==> config.mk <==
export PLATFORM = ihp-sg13g2
export DESIGN_NAME = display_scan_ctrl
export DESIGN_NICKNAME = d
export VERILOG_FILES = /design/src/rtl/display_scan_ctrl.sv
export SDC_FILE = /design/constraint.sdc
export NUM_CORES = 1
export LEC_CHECK = 0
export BUFFER_PORTS_ARGS = -buffer_cell sg13g2_buf_4
export CAP_MARGIN = 10
export CELL_PAD_IN_SITES_DETAIL_PLACEMENT = 1
export CELL_PAD_IN_SITES_GLOBAL_PLACEMENT = 1
export CORE_ASPECT_RATIO = 2
export CORE_MARGIN = 30
export CORE_UTILIZATION = 43
export DETAILED_ROUTE_END_ITERATION = 10
export PLACE_DENSITY = 0.75
export SYNTH_ARGS = -nofsm -noshare
export SYNTH_HDL_FRONTEND = slang
export SYNTH_SLANG_ARGS = --single-unit
==> constraint.sdc <==
create_clock -name clk -period 1.3 [get_ports clk]
set_input_delay 0.065 -clock clk [delete_from_list [all_inputs] [get_ports clk]]
set_output_delay 0.065 -clock clk [all_outputs]
set_load 0.05 [all_outputs]
==> src/rtl/display_scan_ctrl.sv <==
// -----------------------------------------------------------------------------
// display_scan_ctrl
// Scan scheduler for a 4-digit multiplexed 7-segment display.
// The single shared segment bus is time-sliced across the four digits. Each
// digit owns one slot of 2^PRESCALE_LOG2 clock cycles. New BCD data is taken
// through a valid/ready handshake into a one-entry pending buffer and is only
// committed to the displayed value at a frame boundary, so one frame never
// mixes old and new digits. PWM brightness and leading-zero blanking gate the
// active-low anodes. Every output is registered.
//
// Ports:
//   clk         system clock
//   rst         synchronous, active-high reset
//   data_in     four BCD nibbles, [15:12] = digit 3 (MSD), [3:0] = digit 0
//   data_valid  producer offers data_in
//   data_ready  pending slot empty (transfer when data_valid && data_ready)
//   brightness  PWM duty, 0 = 1/8 on ... 7 = 8/8 on, sampled live
//   lzb_en      leading-zero blanking enable
//   ANODE       active-low one-hot digit enable, 4'b1111 when idle
//   digit_out   BCD nibble of the digit being scanned, to the segment decoder
//   blank       high when no anode is active
//   frame_tick  one-cycle pulse after each frame end
// -----------------------------------------------------------------------------
module display_scan_ctrl #(
    parameter int PRESCALE_LOG2 = 16
) (
    input  logic        clk,
    input  logic        rst,
    input  logic [15:0] data_in,
    input  logic        data_valid,
    output logic        data_ready,
    input  logic [2:0]  brightness,
    input  logic        lzb_en,
    output logic [3:0]  ANODE,
    output logic [3:0]  digit_out,
    output logic        blank,
    output logic        frame_tick
);

    localparam int DIGITS    = 4;
    localparam int IDX_W     = $clog2(DIGITS);

    // Leading-zero blanking: a digit is blanked only when it and every more
    // significant digit are zero. Digit 0 always shows, so "0" stays visible.
    // Non-BCD nibbles are non-zero and therefore never blank.
    function automatic logic lzb_blank(input logic [15:0] d,
                                       input logic [IDX_W-1:0] i,
                                       input logic en);
        logic b;
        b = 1'b0;
        if (en) begin
            case (i)
                2'd3:    b = (d[15:12] == 4'd0);
                2'd2:    b = (d[15:12] == 4'd0) && (d[11:8] == 4'd0);
                2'd1:    b = (d[15:12] == 4'd0) && (d[11:8] == 4'd0)
                             && (d[7:4] == 4'd0);
                default: b = 1'b0;
            endcase
        end else begin
            b = 1'b0;
        end
        return b;
    endfunction

    logic [PRESCALE_LOG2-1:0] cnt_r;
    logic [IDX_W-1:0]         idx_r;
    logic [15:0]              active_data_r;
    logic [15:0]              pend_data_r;
    logic                     pend_full_r;

    logic                     slot_end_s;
    logic                     frame_end_s;
    logic                     accept_s;
    logic                     pwm_on_s;
    logic                     on_s;
    logic [3:0]               nibble_s;
    logic [3:0]               anode_r;
    logic [3:0]               digit_r;
    logic                     blank_r;
    logic                     frame_tick_r;

    assign slot_end_s  = &cnt_r;
    assign frame_end_s = slot_end_s && (idx_r == 2'd3);
    assign data_ready  = ~pend_full_r;
    assign accept_s    = data_valid && ~pend_full_r;

    // Slot timing and data staging; commits happen only at frame_end.
    always_ff @(posedge clk) begin
        if (rst) begin
            cnt_r         <= {PRESCALE_LOG2{1'b0}};
            idx_r         <= {IDX_W{1'b0}};
            active_data_r <= 16'h0000;
            pend_data_r   <= 16'h0000;
            pend_full_r   <= 1'b0;
        end else begin
            cnt_r <= cnt_r + {{(PRESCALE_LOG2-1){1'b0}}, 1'b1};
            if (slot_end_s) begin
                idx_r <= idx_r + 2'd1;
            end
            if (frame_end_s) begin
                // An accept here implies the buffer was empty, so the new word
                // can bypass the buffer and still land exactly on the boundary.
                if (accept_s) begin
                    active_data_r <= data_in;
                end else if (pend_full_r) begin
                    active_data_r <= pend_data_r;
                    pend_full_r   <= 1'b0;
                end
            end else if (accept_s) begin
                pend_data_r <= data_in;
                pend_full_r <= 1'b1;
            end
        end
    end

    // PWM gate and digit selection for the current slot.
    always_comb begin
        pwm_on_s = 1'b0;
        nibble_s = 4'd0;
        on_s     = 1'b0;
        // Top three counter bits split the slot into eighths.
        if (cnt_r[PRESCALE_LOG2-1 -: 3] <= brightness) begin
            pwm_on_s = 1'b1;
        end else begin
            pwm_on_s = 1'b0;
        end
        case (idx_r)
            2'd0:    nibble_s = active_data_r[3:0];
            2'd1:    nibble_s = active_data_r[7:4];
            2'd2:    nibble_s = active_data_r[11:8];
            2'd3:    nibble_s = active_data_r[15:12];
            default: nibble_s = 4'd0;
        endcase
        on_s = pwm_on_s && !lzb_blank(active_data_r, idx_r, lzb_en);
    end

    // Registered output stage; anodes are one-hot active-low or all ones.
    always_ff @(posedge clk) begin
        if (rst) begin
            anode_r      <= 4'b1111;
            digit_r      <= 4'd0;
            blank_r      <= 1'b1;
            frame_tick_r <= 1'b0;
        end else begin
            anode_r      <= on_s ? ~(4'b0001 << idx_r) : 4'b1111;
            digit_r      <= nibble_s;
            blank_r      <= !on_s;
            frame_tick_r <= frame_end_s;
        end
    end

    assign ANODE      = anode_r;
    assign digit_out  = digit_r;
    assign blank      = blank_r;
    assign frame_tick = frame_tick_r;

endmodule

==> ihp-sg13g2_excerpts/config.mk <==
# Some lines of ihp-sg13g2/config.mk
# A value set with ?= is a default, which the design's own settings replace.
export DONT_USE_CELLS += \
sg13g2_lgcp_1 \
sg13g2_sighold \
sg13g2_slgcp_1 \
sg13g2_dfrbp_2
export CORE_MARGIN ?= 17.5
export PLACE_DENSITY ?= 0.65
export MIN_ROUTING_LAYER    ?= Metal2
export MAX_ROUTING_LAYER    ?= Metal5
==> ihp-sg13g2_excerpts/tech.lef <==
# Some lines of ihp-sg13g2/lef/sg13g2_tech.lef
LAYER Metal2
  TYPE ROUTING ;
  DIRECTION VERTICAL ;
  PITCH 0.48 ;
  WIDTH 0.20 ;
END Metal2
LAYER Metal3
  TYPE ROUTING ;
  DIRECTION HORIZONTAL ;
  PITCH 0.42 ;
  WIDTH 0.20 ;
END Metal3
LAYER Metal4
  TYPE ROUTING ;
  DIRECTION VERTICAL ;
  PITCH 0.48 ;
  WIDTH 0.20 ;
END Metal4
LAYER Metal5
  TYPE ROUTING ;
  DIRECTION HORIZONTAL ;
  PITCH 0.42 ;
  WIDTH 0.20 ;
END Metal5
# Some lines of ihp-sg13g2/lef/sg13g2_stdcell.lef
SITE CoreSite
  CLASS CORE ;
  SIZE 0.48 BY 3.78 ;
END CoreSite
==> ihp-sg13g2_excerpts/setRC.tcl <==
# Some lines of ihp-sg13g2/setRC.tcl
# Resistance in kohm and capacitance in pF, per um of wire. Final timing uses extracted values instead.
set_layer_rc -layer Metal2 -resistance 2.53519E-03 -capacitance 1.69121E-04
set_layer_rc -layer Metal3 -resistance 1.54329E-03 -capacitance 1.82832E-04
set_layer_rc -layer Metal4 -resistance 6.31424E-04 -capacitance 1.66454E-04
set_layer_rc -layer Metal5 -resistance 6.84051E-04 -capacitance 8.57431E-05
set_wire_rc -signal -resistance 2.07259E-03 -capacitance 1.73072E-04
set_wire_rc -clock -resistance 2.48603E-03 -capacitance 1.44812E-04
==> ihp-sg13g2_excerpts/cells.lib <==
/* An excerpt, not the whole library; the values are those that the flow read. It holds, for a
   selection of cell families, the type with the most total area after synthesis. Some cells of the
   worst setup path after layout are included. Some of that path's arcs have their delay table, in
   full. The other tables are samples, cut to their first index points. Everything else is left out.
   */
/* ihp-sg13g2/lib/sg13g2_stdcell_typ_1p20V_25C.lib */
library (sg13g2_stdcell_typ_1p20V_25C) {
  delay_model : table_lookup;
  capacitive_load_unit (1,pf);
  leakage_power_unit : "1pW";
  time_unit : "1ns";
  voltage_unit : "1V";
  nom_temperature : 25;
  nom_voltage : 1.2;
  operating_conditions (sg13g2_stdcell_typ_1p20V_25C) {
    process : 1;
    temperature : 25;
    voltage : 1.2;
  }
  lu_table_template (TIMING_DELAY_7x7ds1) {
    variable_1 : input_net_transition;
    variable_2 : total_output_net_capacitance;
  }
  power_lut_template (passive_POWER_7x1ds1) {
    variable_1 : input_transition_time;
  }
  cell (sg13g2_a21oi_1) {
    area : 9.072;
    pin (Y) {
      direction : "output";
      function : "!((A1*A2)+B1)";
      max_capacitance : 0.3;
      timing () {
        related_pin : "A1";
        timing_sense : negative_unate;
        timing_type : combinational;
        cell_fall (TIMING_DELAY_7x7ds1) {
          index_1 ("0.0186, 0.0966, 0.174, 0.3294, 0.6408, 1.263, 2.5074");
          index_2 ("0.001, 0.0234, 0.039, 0.0648, 0.108, 0.18, 0.3");
          values ( \
            "0.0394872, 0.134277, 0.198303, 0.303911, 0.480465, 0.77393, 1.26324", \
            "0.0686326, 0.176287, 0.240891, 0.346468, 0.522885, 0.816986, 1.30587", \
            "0.0868663, 0.213236, 0.281434, 0.38842, 0.564757, 0.85844, 1.34795", \
            "0.112125, 0.271752, 0.351187, 0.467424, 0.647851, 0.941855, 1.43065", \
            "0.147382, 0.359059, 0.459309, 0.598676, 0.801644, 1.10879, 1.59943", \
            "0.194549, 0.483526, 0.615471, 0.796653, 1.04631, 1.40214, 1.92879", \
            "0.256659, 0.649864, 0.832757, 1.07519, 1.40579, 1.85542, 2.48437" \
          );
        }
      }
    }
    pin (A1) {
      direction : "input";
      capacitance : 0.00301392;
      rise_capacitance : 0.00298592;
      fall_capacitance : 0.00304192;
    }
    pin (A2) {
      direction : "input";
      capacitance : 0.00304949;
      rise_capacitance : 0.00309582;
      fall_capacitance : 0.00300316;
    }
    pin (B1) {
      direction : "input";
      capacitance : 0.00287829;
      rise_capacitance : 0.0029488;
      fall_capacitance : 0.00280779;
    }
  }
  cell (sg13g2_dfrbpq_1) {
    area : 48.9888;
    cell_leakage_power : 510.516;
    pin (Q) {
      direction : "output";
      function : "IQ";
      max_capacitance : 0.3;
    }
    pin (CLK) {
      direction : "input";
      capacitance : 0.00276968;
      rise_capacitance : 0.00296935;
      fall_capacitance : 0.00253673;
      internal_power () {
        rise_power (passive_POWER_7x1ds1) {
          index_1 ("0.0186, 0.0966, 0.174");
          values ( \
            "0.0110468, 0.0106605, 0.0106869" \
          );
        }
      }
    }
    pin (D) {
      direction : "input";
      capacitance : 0.00141962;
      rise_capacitance : 0.00140953;
      fall_capacitance : 0.00142972;
    }
    pin (RESET_B) {
      direction : "input";
      capacitance : 0.00508666;
      rise_capacitance : 0.00509659;
      fall_capacitance : 0.00507838;
    }
    ff (IQ,IQN) {
      clear : "RESET_B'";
      clocked_on : "CLK";
      next_state : "D";
    }
  }
  cell (sg13g2_mux2_1) {
    area : 18.144;
    cell_leakage_power : 246.339;
    pin (X) {
      direction : "output";
      function : "(!S*A0)+(S*A1)";
      max_capacitance : 0.3;
    }
    pin (A0) {
      direction : "input";
      capacitance : 0.00278055;
      rise_capacitance : 0.00282301;
      fall_capacitance : 0.00273808;
    }
    pin (A1) {
      direction : "input";
      capacitance : 0.00288461;
      rise_capacitance : 0.0029269;
      fall_capacitance : 0.00284232;
    }
    pin (S) {
      direction : "input";
      capacitance : 0.00505031;
      rise_capacitance : 0.00509659;
      fall_capacitance : 0.00500403;
    }
  }
  cell (sg13g2_nand3_1) {
    area : 9.072;
    cell_leakage_power : 87.1848;
    pin (Y) {
      direction : "output";
      function : "!(A*B*C)";
      max_capacitance : 0.3;
    }
    pin (A) {
      direction : "input";
      capacitance : 0.00287977;
      rise_capacitance : 0.00291574;
      fall_capacitance : 0.0028438;
    }
    pin (B) {
      direction : "input";
      capacitance : 0.00300949;
      rise_capacitance : 0.00311491;
      fall_capacitance : 0.00290407;
    }
    pin (C) {
      direction : "input";
      capacitance : 0.00297917;
      rise_capacitance : 0.00310025;
      fall_capacitance : 0.00285809;
    }
  }
  cell (sg13g2_nor2b_1) {
    area : 9.072;
    cell_leakage_power : 130.258;
    pin (Y) {
      direction : "output";
      function : "!(A+!B_N)";
      max_capacitance : 0.3;
    }
    pin (A) {
      direction : "input";
      capacitance : 0.00292348;
      rise_capacitance : 0.00299738;
      fall_capacitance : 0.00284958;
    }
    pin (B_N) {
      direction : "input";
      capacitance : 0.00226593;
      rise_capacitance : 0.00229613;
      fall_capacitance : 0.00223574;
    }
  }
  cell (sg13g2_o21ai_1) {
    area : 9.072;
    cell_leakage_power : 126.64;
    pin (Y) {
      direction : "output";
      function : "!((A1+A2)*B1)";
      max_capacitance : 0.3;
    }
    pin (A1) {
      direction : "input";
      capacitance : 0.00337155;
      rise_capacitance : 0.00346418;
      fall_capacitance : 0.00327892;
    }
    pin (A2) {
      direction : "input";
      capacitance : 0.0033406;
      rise_capacitance : 0.00352754;
      fall_capacitance : 0.00315366;
    }
    pin (B1) {
      direction : "input";
      capacitance : 0.00320963;
      rise_capacitance : 0.00329962;
      fall_capacitance : 0.00311964;
    }
  }
  cell (sg13g2_or4_1) {
    area : 14.5152;
    pin (X) {
      direction : "output";
      function : "(A+B+C+D)";
      max_capacitance : 0.3;
      timing () {
        related_pin : "B";
        timing_sense : positive_unate;
        timing_type : combinational;
        cell_fall (TIMING_DELAY_7x7ds1) {
          index_1 ("0.0186, 0.0966, 0.174, 0.3294, 0.6408, 1.263, 2.5074");
          index_2 ("0.001, 0.0234, 0.039, 0.0648, 0.108, 0.18, 0.3");
          values ( \
            "0.181325, 0.268258, 0.309495, 0.371542, 0.469797, 0.630878, 0.897487", \
            "0.207851, 0.294941, 0.336359, 0.39829, 0.496781, 0.65741, 0.924235", \
            "0.227657, 0.315357, 0.35701, 0.419156, 0.517663, 0.678368, 0.945088", \
            "0.258387, 0.349032, 0.391333, 0.45422, 0.553224, 0.714335, 0.981001", \
            "0.302247, 0.398725, 0.442148, 0.507058, 0.606433, 0.768389, 1.03559", \
            "0.357029, 0.466293, 0.512459, 0.57855, 0.680087, 0.842298, 1.10993", \
            "0.432133, 0.563084, 0.615348, 0.686853, 0.790873, 0.955316, 1.22272" \
          );
        }
      }
    }
    pin (A) {
      direction : "input";
      capacitance : 0.00258785;
      rise_capacitance : 0.00260102;
      fall_capacitance : 0.00257468;
    }
    pin (B) {
      direction : "input";
      capacitance : 0.00249715;
      rise_capacitance : 0.00253225;
      fall_capacitance : 0.00246206;
    }
    pin (C) {
      direction : "input";
      capacitance : 0.00246439;
      rise_capacitance : 0.00251537;
      fall_capacitance : 0.00241342;
    }
    pin (D) {
      direction : "input";
      capacitance : 0.00238229;
      rise_capacitance : 0.00248657;
      fall_capacitance : 0.00227801;
    }
  }
}
Yosys cells after proc, flatten, opt, wreduce, memory -nomap -nowiden
Cells that the tools add are included.
{ "word_totals": {"register_bits": 61, "inputBits": 23, "out_inout_bits": 11, "elab_cells": 48} }
{ "classes": {"add_sub_neg": 2, "magnitude_cmp": 1, "eq_ne": 4, "n_shift": 1, "mux": 9, "bitwise_logic": 4, "reduce_logical": 18} }
{ "op_table": {"columns": ["cell", "count"], "rows": [
  ["2-to-1 mux 16 bit", 2],
  ["adder 16 x 1 -> 16 bit, second input constant", 1],
  ["case mux 4 bit (4 select lines)", 1],
  ["AND reduction 16 bit", 1],
  ["zero test 4 bit", 3],
  ["AND reduction 2 bit", 3],
  ["logical AND 1 bit", 5],
  ["2-to-1 mux 1 bit", 5],
  ["== test 2 bit, second input constant", 2],
  ["NOT 4 bit", 1],
  ["nonzero test 2 bit", 2],
  ["left shift 1 x 2 -> 4 bit, first input constant", 1],
  ["<= comparator 3 bit", 1],
  ["NOT 1 bit", 3],
  ["case mux 1 bit (3 select lines)", 1],
  ["adder 2 x 1 -> 2 bit, second input constant", 1],
  ["== test 2 x 1 -> 1 bit, second input constant", 1],
  ["zero test 1 bit", 2],
  ["zero test 2 bit", 1],
  ["!= test 2 bit, second input constant", 1],
  ["OR reduction 2 bit", 1]
]} }

Depth between registers and ports, before layout
{ "depth": {"ltp_word": 9, "depth_mapped": 7, "depth_no_buf": 4} }

Worst setup path before layout
OpenSTA, ideal clock, no wires.
{ "synth_timing": {"path_kind": "reg2reg", "startpoint": "register cnt_r[1]", "endpoint": "register cnt_r[14]", "setup_ns": 0.122, "arrival_time_ns": 1.068, "required_time_ns": 1.178, "slack_ns": 0.110, "path_stages_with_launch": 7, "n_path_buf": 2, "synth_period_minus_slack_ns": 1.190, "path_cell_list": "dfrbpq_1 > and4_1 > buf_1 > nand3_1 > buf_1 > nor4_1 > mux2_1"} }
{ "synth_via": {"elab_chain_cells": 1} }
{ "synth_rtl": {"columns": ["item", "line", "rtl"], "rows": [
  ["from (decl)", "65", "logic [PRESCALE_LOG2-1:0] cnt_r;"],
  ["from (signal assigned)", "90", "cnt_r <= {PRESCALE_LOG2{1'b0}};"],
  ["from (signal assigned)", "96", "cnt_r <= cnt_r + {{(PRESCALE_LOG2-1){1'b0}}, 1'b1};"],
  ["adder 16 x 1 -> 16 bit", "96", null]
]} }
Every way passes these cells.
A chain may end at the register's enable or synchronous reset.

Worst setup path in the final report
{ "layout_timing": {"startpoint": "register cnt_r[12]", "endpoint": "register active_data_r[10]"} }
{ "layout_via": {"elab_chain_cells": 3} }
{ "layout_rtl": {"columns": ["item", "line", "rtl"], "rows": [
  ["AND reduction 16 bit", "82", "assign slot_end_s = &cnt_r;"],
  ["logical AND 1 bit", "83", "assign frame_end_s = slot_end_s && (idx_r == 2'd3);"],
  ["AND reduction 2 bit (no line)", null, null],
  ["to (signal assigned)", "104", "active_data_r <= data_in;"],
  ["to (signal assigned)", "106", "active_data_r <= pend_data_r;"],
  ["to (decl)", "67", "logic [15:0] active_data_r;"]
]} }
Every way passes these cells.

Cells and area after synthesis, for the excerpt's cell types
{ "synth_cells_by_type": {"columns": ["cell", "count", "area_um2"], "rows": [
  ["dfrbpq_1", 61, 2988.3],
  ["nand3_1", 53, 480.8],
  ["mux2_1", 19, 344.7],
  ["nor2b_1", 24, 217.7],
  ["o21ai_1", 22, 199.6],
  ["a21oi_1", 21, 190.5],
  ["or4_1", 1, 14.5],
  ["other types (22)", 176, 1668.6],
  ["all cells", 377, 6104.9]
]} }

Worst setup path after layout, arc by arc
Extracted parasitics: loads include the wires, and delays are computed at the effective capacitance, not at the whole load.
{ "layout_launch": {"path_kind": "reg2reg", "launch_clk_at_ns": 0.2890} }
{ "layout_arcs": {"columns": ["cell", "pins", "edge_in_out", "wire_delay_in_ns", "in_slew_ns", "load_pF", "cell_delay_ns", "t_out_ns"], "rows": [
  ["dfrbpq_1", "CLK -> Q", "rise -> rise", 0.0000, 0.0261, 0.0182, 0.2100, 0.4989],
  ["nand4_1", "B -> Y", "rise -> fall", 0.0002, 0.0816, 0.0049, 0.1239, 0.6231],
  ["buf_2", "A -> X", "fall -> fall", 0.0000, 0.0943, 0.0144, 0.1145, 0.7376],
  ["or4_1", "B -> X", "fall -> fall", 0.0002, 0.0360, 0.0196, 0.2592, 0.9970],
  ["buf_1", "A -> X", "fall -> fall", 0.0003, 0.0987, 0.0035, 0.0924, 1.0897],
  ["buf_1", "A -> X", "fall -> fall", 0.0000, 0.0238, 0.0250, 0.1134, 1.2031],
  ["o21ai_1", "A1 -> Y", "fall -> rise", 0.0004, 0.0835, 0.0052, 0.1206, 1.3241],
  ["a21oi_1", "A1 -> Y", "rise -> fall", 0.0000, 0.1014, 0.0039, 0.0838, 1.4079]
]} }
{ "layout_path_end": {"arrival_time_ns": 1.4079, "required_time_ns": 1.4641, "slack_ns": 0.0562} }

==> results.txt <==
RSZ-0062 raised after global routing: false
Top FF cell, synth: dfrbpq_1
Antenna viol nets, final: 0
Share of layout cells above drive strength 1: 14.1%
Switching Share: 15.9%
CP max stage delay: 260 ps
Setup TNS: 0 ps
Global placer's final weighted congestion: 0.512
Num CTS Buffers: 17
WL/cell: 24.7 um
Sequential share of power: 48.0%
Hold WS: 33.5 ps
Synthesized flop and latch total: 61
Period Utilization, post-route: 95.7%
Flop-to-flop setup slack: 60 ps
First-pass GRT wire length: 20.5 mm
Iteration-0 DRC Markers: 169
Hold Vio Cnt, Final: 0
Count of cell types in the netlist: 29
Latest clock arrival within the worst-skew pair: 290 ps
Type of origin of the critical path: flop
PortBufs: 33
Area grow syn2layout: 33.3%
Die Ht: 229 um
Top cells by count, synth: dfrbpq_1 (61), nand3_1 (53), nor2b_1 (24)
Overall Global Routing Usage: 5.55%
Seq/Total Area, Yosys: 48.9%
Yosys top cell by area: dfrbpq_1
Switch Pwr: 868 uW
Total grt overflow: 0
Avg Inst Size Synth: 16.2 um2
Drt first pass iters: 4
Critical Path RT: 1460 ps
Final Cell Area: 8140 um2
Internal: 4.58 mW
Clk sinks: 61
Lkg Pwr: 361 nW
Synth Instances: 377
Minimum clock period: 1240 ps
Clk root buf: buf_8
Drt drc: 0
Crit-path cells: nand4_1, buf_2, or4_1, buf_1, buf_1, o21ai_1, a21oi_1
Worst-path maximum fanout: 4
Initial antenna violation count: 0
FMAX: 0.804 GHz
Die area: 33000 um2
Clock share of power: 46.8%
Max-slew violations: 0
CP Buf/Inv Count: 3
Vias: 3006
N_taps: 0
Power density over the cells: 670 nW/um2
Top-count cell post-synth: dfrbpq_1
Synth Cell Area: 6110 um2
Logic gate share of total power: 5.2%
Cell mode on critical path: buf_1
Largest net degree at the start of global routing: 17
Die X: 144 um
Top cell family by delay on the critical path: simple AND/OR/NAND/NOR gates
Setup Viol. Count Final: 0
Clock transition at path regs: 30 ps
Worst-Margin Slew: 284 ps
Clock Path Buffers: 2
VDD IR max: 9.79 mV
Post-Place Cell Area: 7280 um2
Drt via density: 5.73
Failing checks: max-fanout violations
Num rows: 44
Slowest CP cell: or4_1
Status: finished, violations left
Hold Path Class: in -> reg
Max Cap Viol: 0
Worst Clk Skew: 8.44 ps
Total Routed Length: 13.0 mm
ANT cells: 0
Critical path class: reg -> reg
Max-fanout violation count: 1
CTS tree: built
Crit. End Element: flop
Initial core utilization: 43.7%
Synth warn: 1
Top-area cell type share of the netlist area: 48.9%
Post-DP HPWL: 10.3 mm
H-tree lvl count: 4
Synth top area cells: dfrbpq_1 (49%), nand3_1 (7.9%), mux2_1 (5.6%)
Nets: 547
Slew headroom: 88.7%
Core box area: 14000 um2
# IOs: 34
Worst Path Arrival: 1410 ps
Number of global-route vias before repair: 3082
==> cell families (layout without fill, tap and decap cells) <==
| group | Yosys count | count (layout) | share of synthesized area [%] |
|---|---|---|---|
| AND/OR/NAND/NOR | 168 | 168 | 24.8 |
| flip-flops | 61 | 61 | 48.9 |
| AO/OA/AOI/OAI | 60 | 60 | 9.44 |
| buffers and inverters | 54 | 142 | 6.12 |
| multiplexers | 23 | 23 | 8.14 |
| XOR/XNOR | 10 | 10 | 2.38 |
| other | 1 | 61 | 0.119 |
==> timing repair <==
action,CTS,global route
gates resized for setup,0,10
setup buffers,0,7
hold buffers,0,0
endpoints found under the setup margin,0,31
hold endpoints to repair,0,0
==> metrics by stage <==
step	setup WS (ps)	std cells	power [mW]	utilization (%)
2_1_floorplan	110	437	2.81	-
4_1_cts	12.3	518	5.48	57.6
5_1_grt	0.357	525	5.59	58.2
3_5_place_dp	24.8	498	2.92	52.1
3_3_place_gp	57.9	497	2.91	52.1
6_report	56.2	525	5.45	58.2
==> cell type report <==
class                           count  area [um2]
Clock buffer                       17         749
Clock inverter                      3        16.3
Fill cell                         954        5830
Inverter                           22         120
Multi-Input combinational cell    261        2740
Sequential cell                    61        3000
Tie cell                           61         443
Timing Repair Buffer              100        1070
==> worst min-delay path: cells and delay by family <==
kind                   cells  cell delay (ps)
buffers and inverters      1               60
and+or+nand+nor            2              160
==> sequential cells by signal, indices dropped and copies added (netlist names) <==
name and cells:
pend_full_r 1, cnt_r 16, frame_tick 1, blank 1, active_data_r 16, pend_data_r 16, idx_r 2, ANODE 4
digit_out 4
==> cell usage in the layout, fill, tap and decap left out, drive strengths merged, types with 19 or more instances in the layout <==
master	n
dfrbpq	61
a21oi	21
nor2b	24
mux2	19
o21ai	22
nand3	53
inv	25
buf	117
tiehi	61
nor3	20
nand2	22
==> power by group through the flow <==
stage                     clock network (mW)  logic, mW  registers (mW)
final                                   2.55      0.286            2.62
after global routing                    2.66      0.317            2.62
after CTS                               2.58      0.284            2.62
after detailed placement                   0      0.282            2.64
after global placement                     0      0.275            2.64
after floorplan                            0      0.177            2.64
==> final timing paths <==
check	from	endpoint	cells past startpoint
min	lzb_en	blank	3
max reg2reg	cnt_r[12]	active_data_r[10]	7
min reg2reg	active_data_r[0]	active_data_r[0]	2
max	cnt_r[12]	active_data_r[10]	7
==> layer usage <==
metal | global-route usage [%] | wire [um] | vias up
Metal1 | - | - | 1613
Metal3 | 6.85 | 4660 | 64
Metal5 | 0 | 0 | -
Metal2 | 16.4 | 7930 | 1329
Metal4 | 0.180 | 397 | 0
No activity file was read; power rests on OpenSTA's default activity.
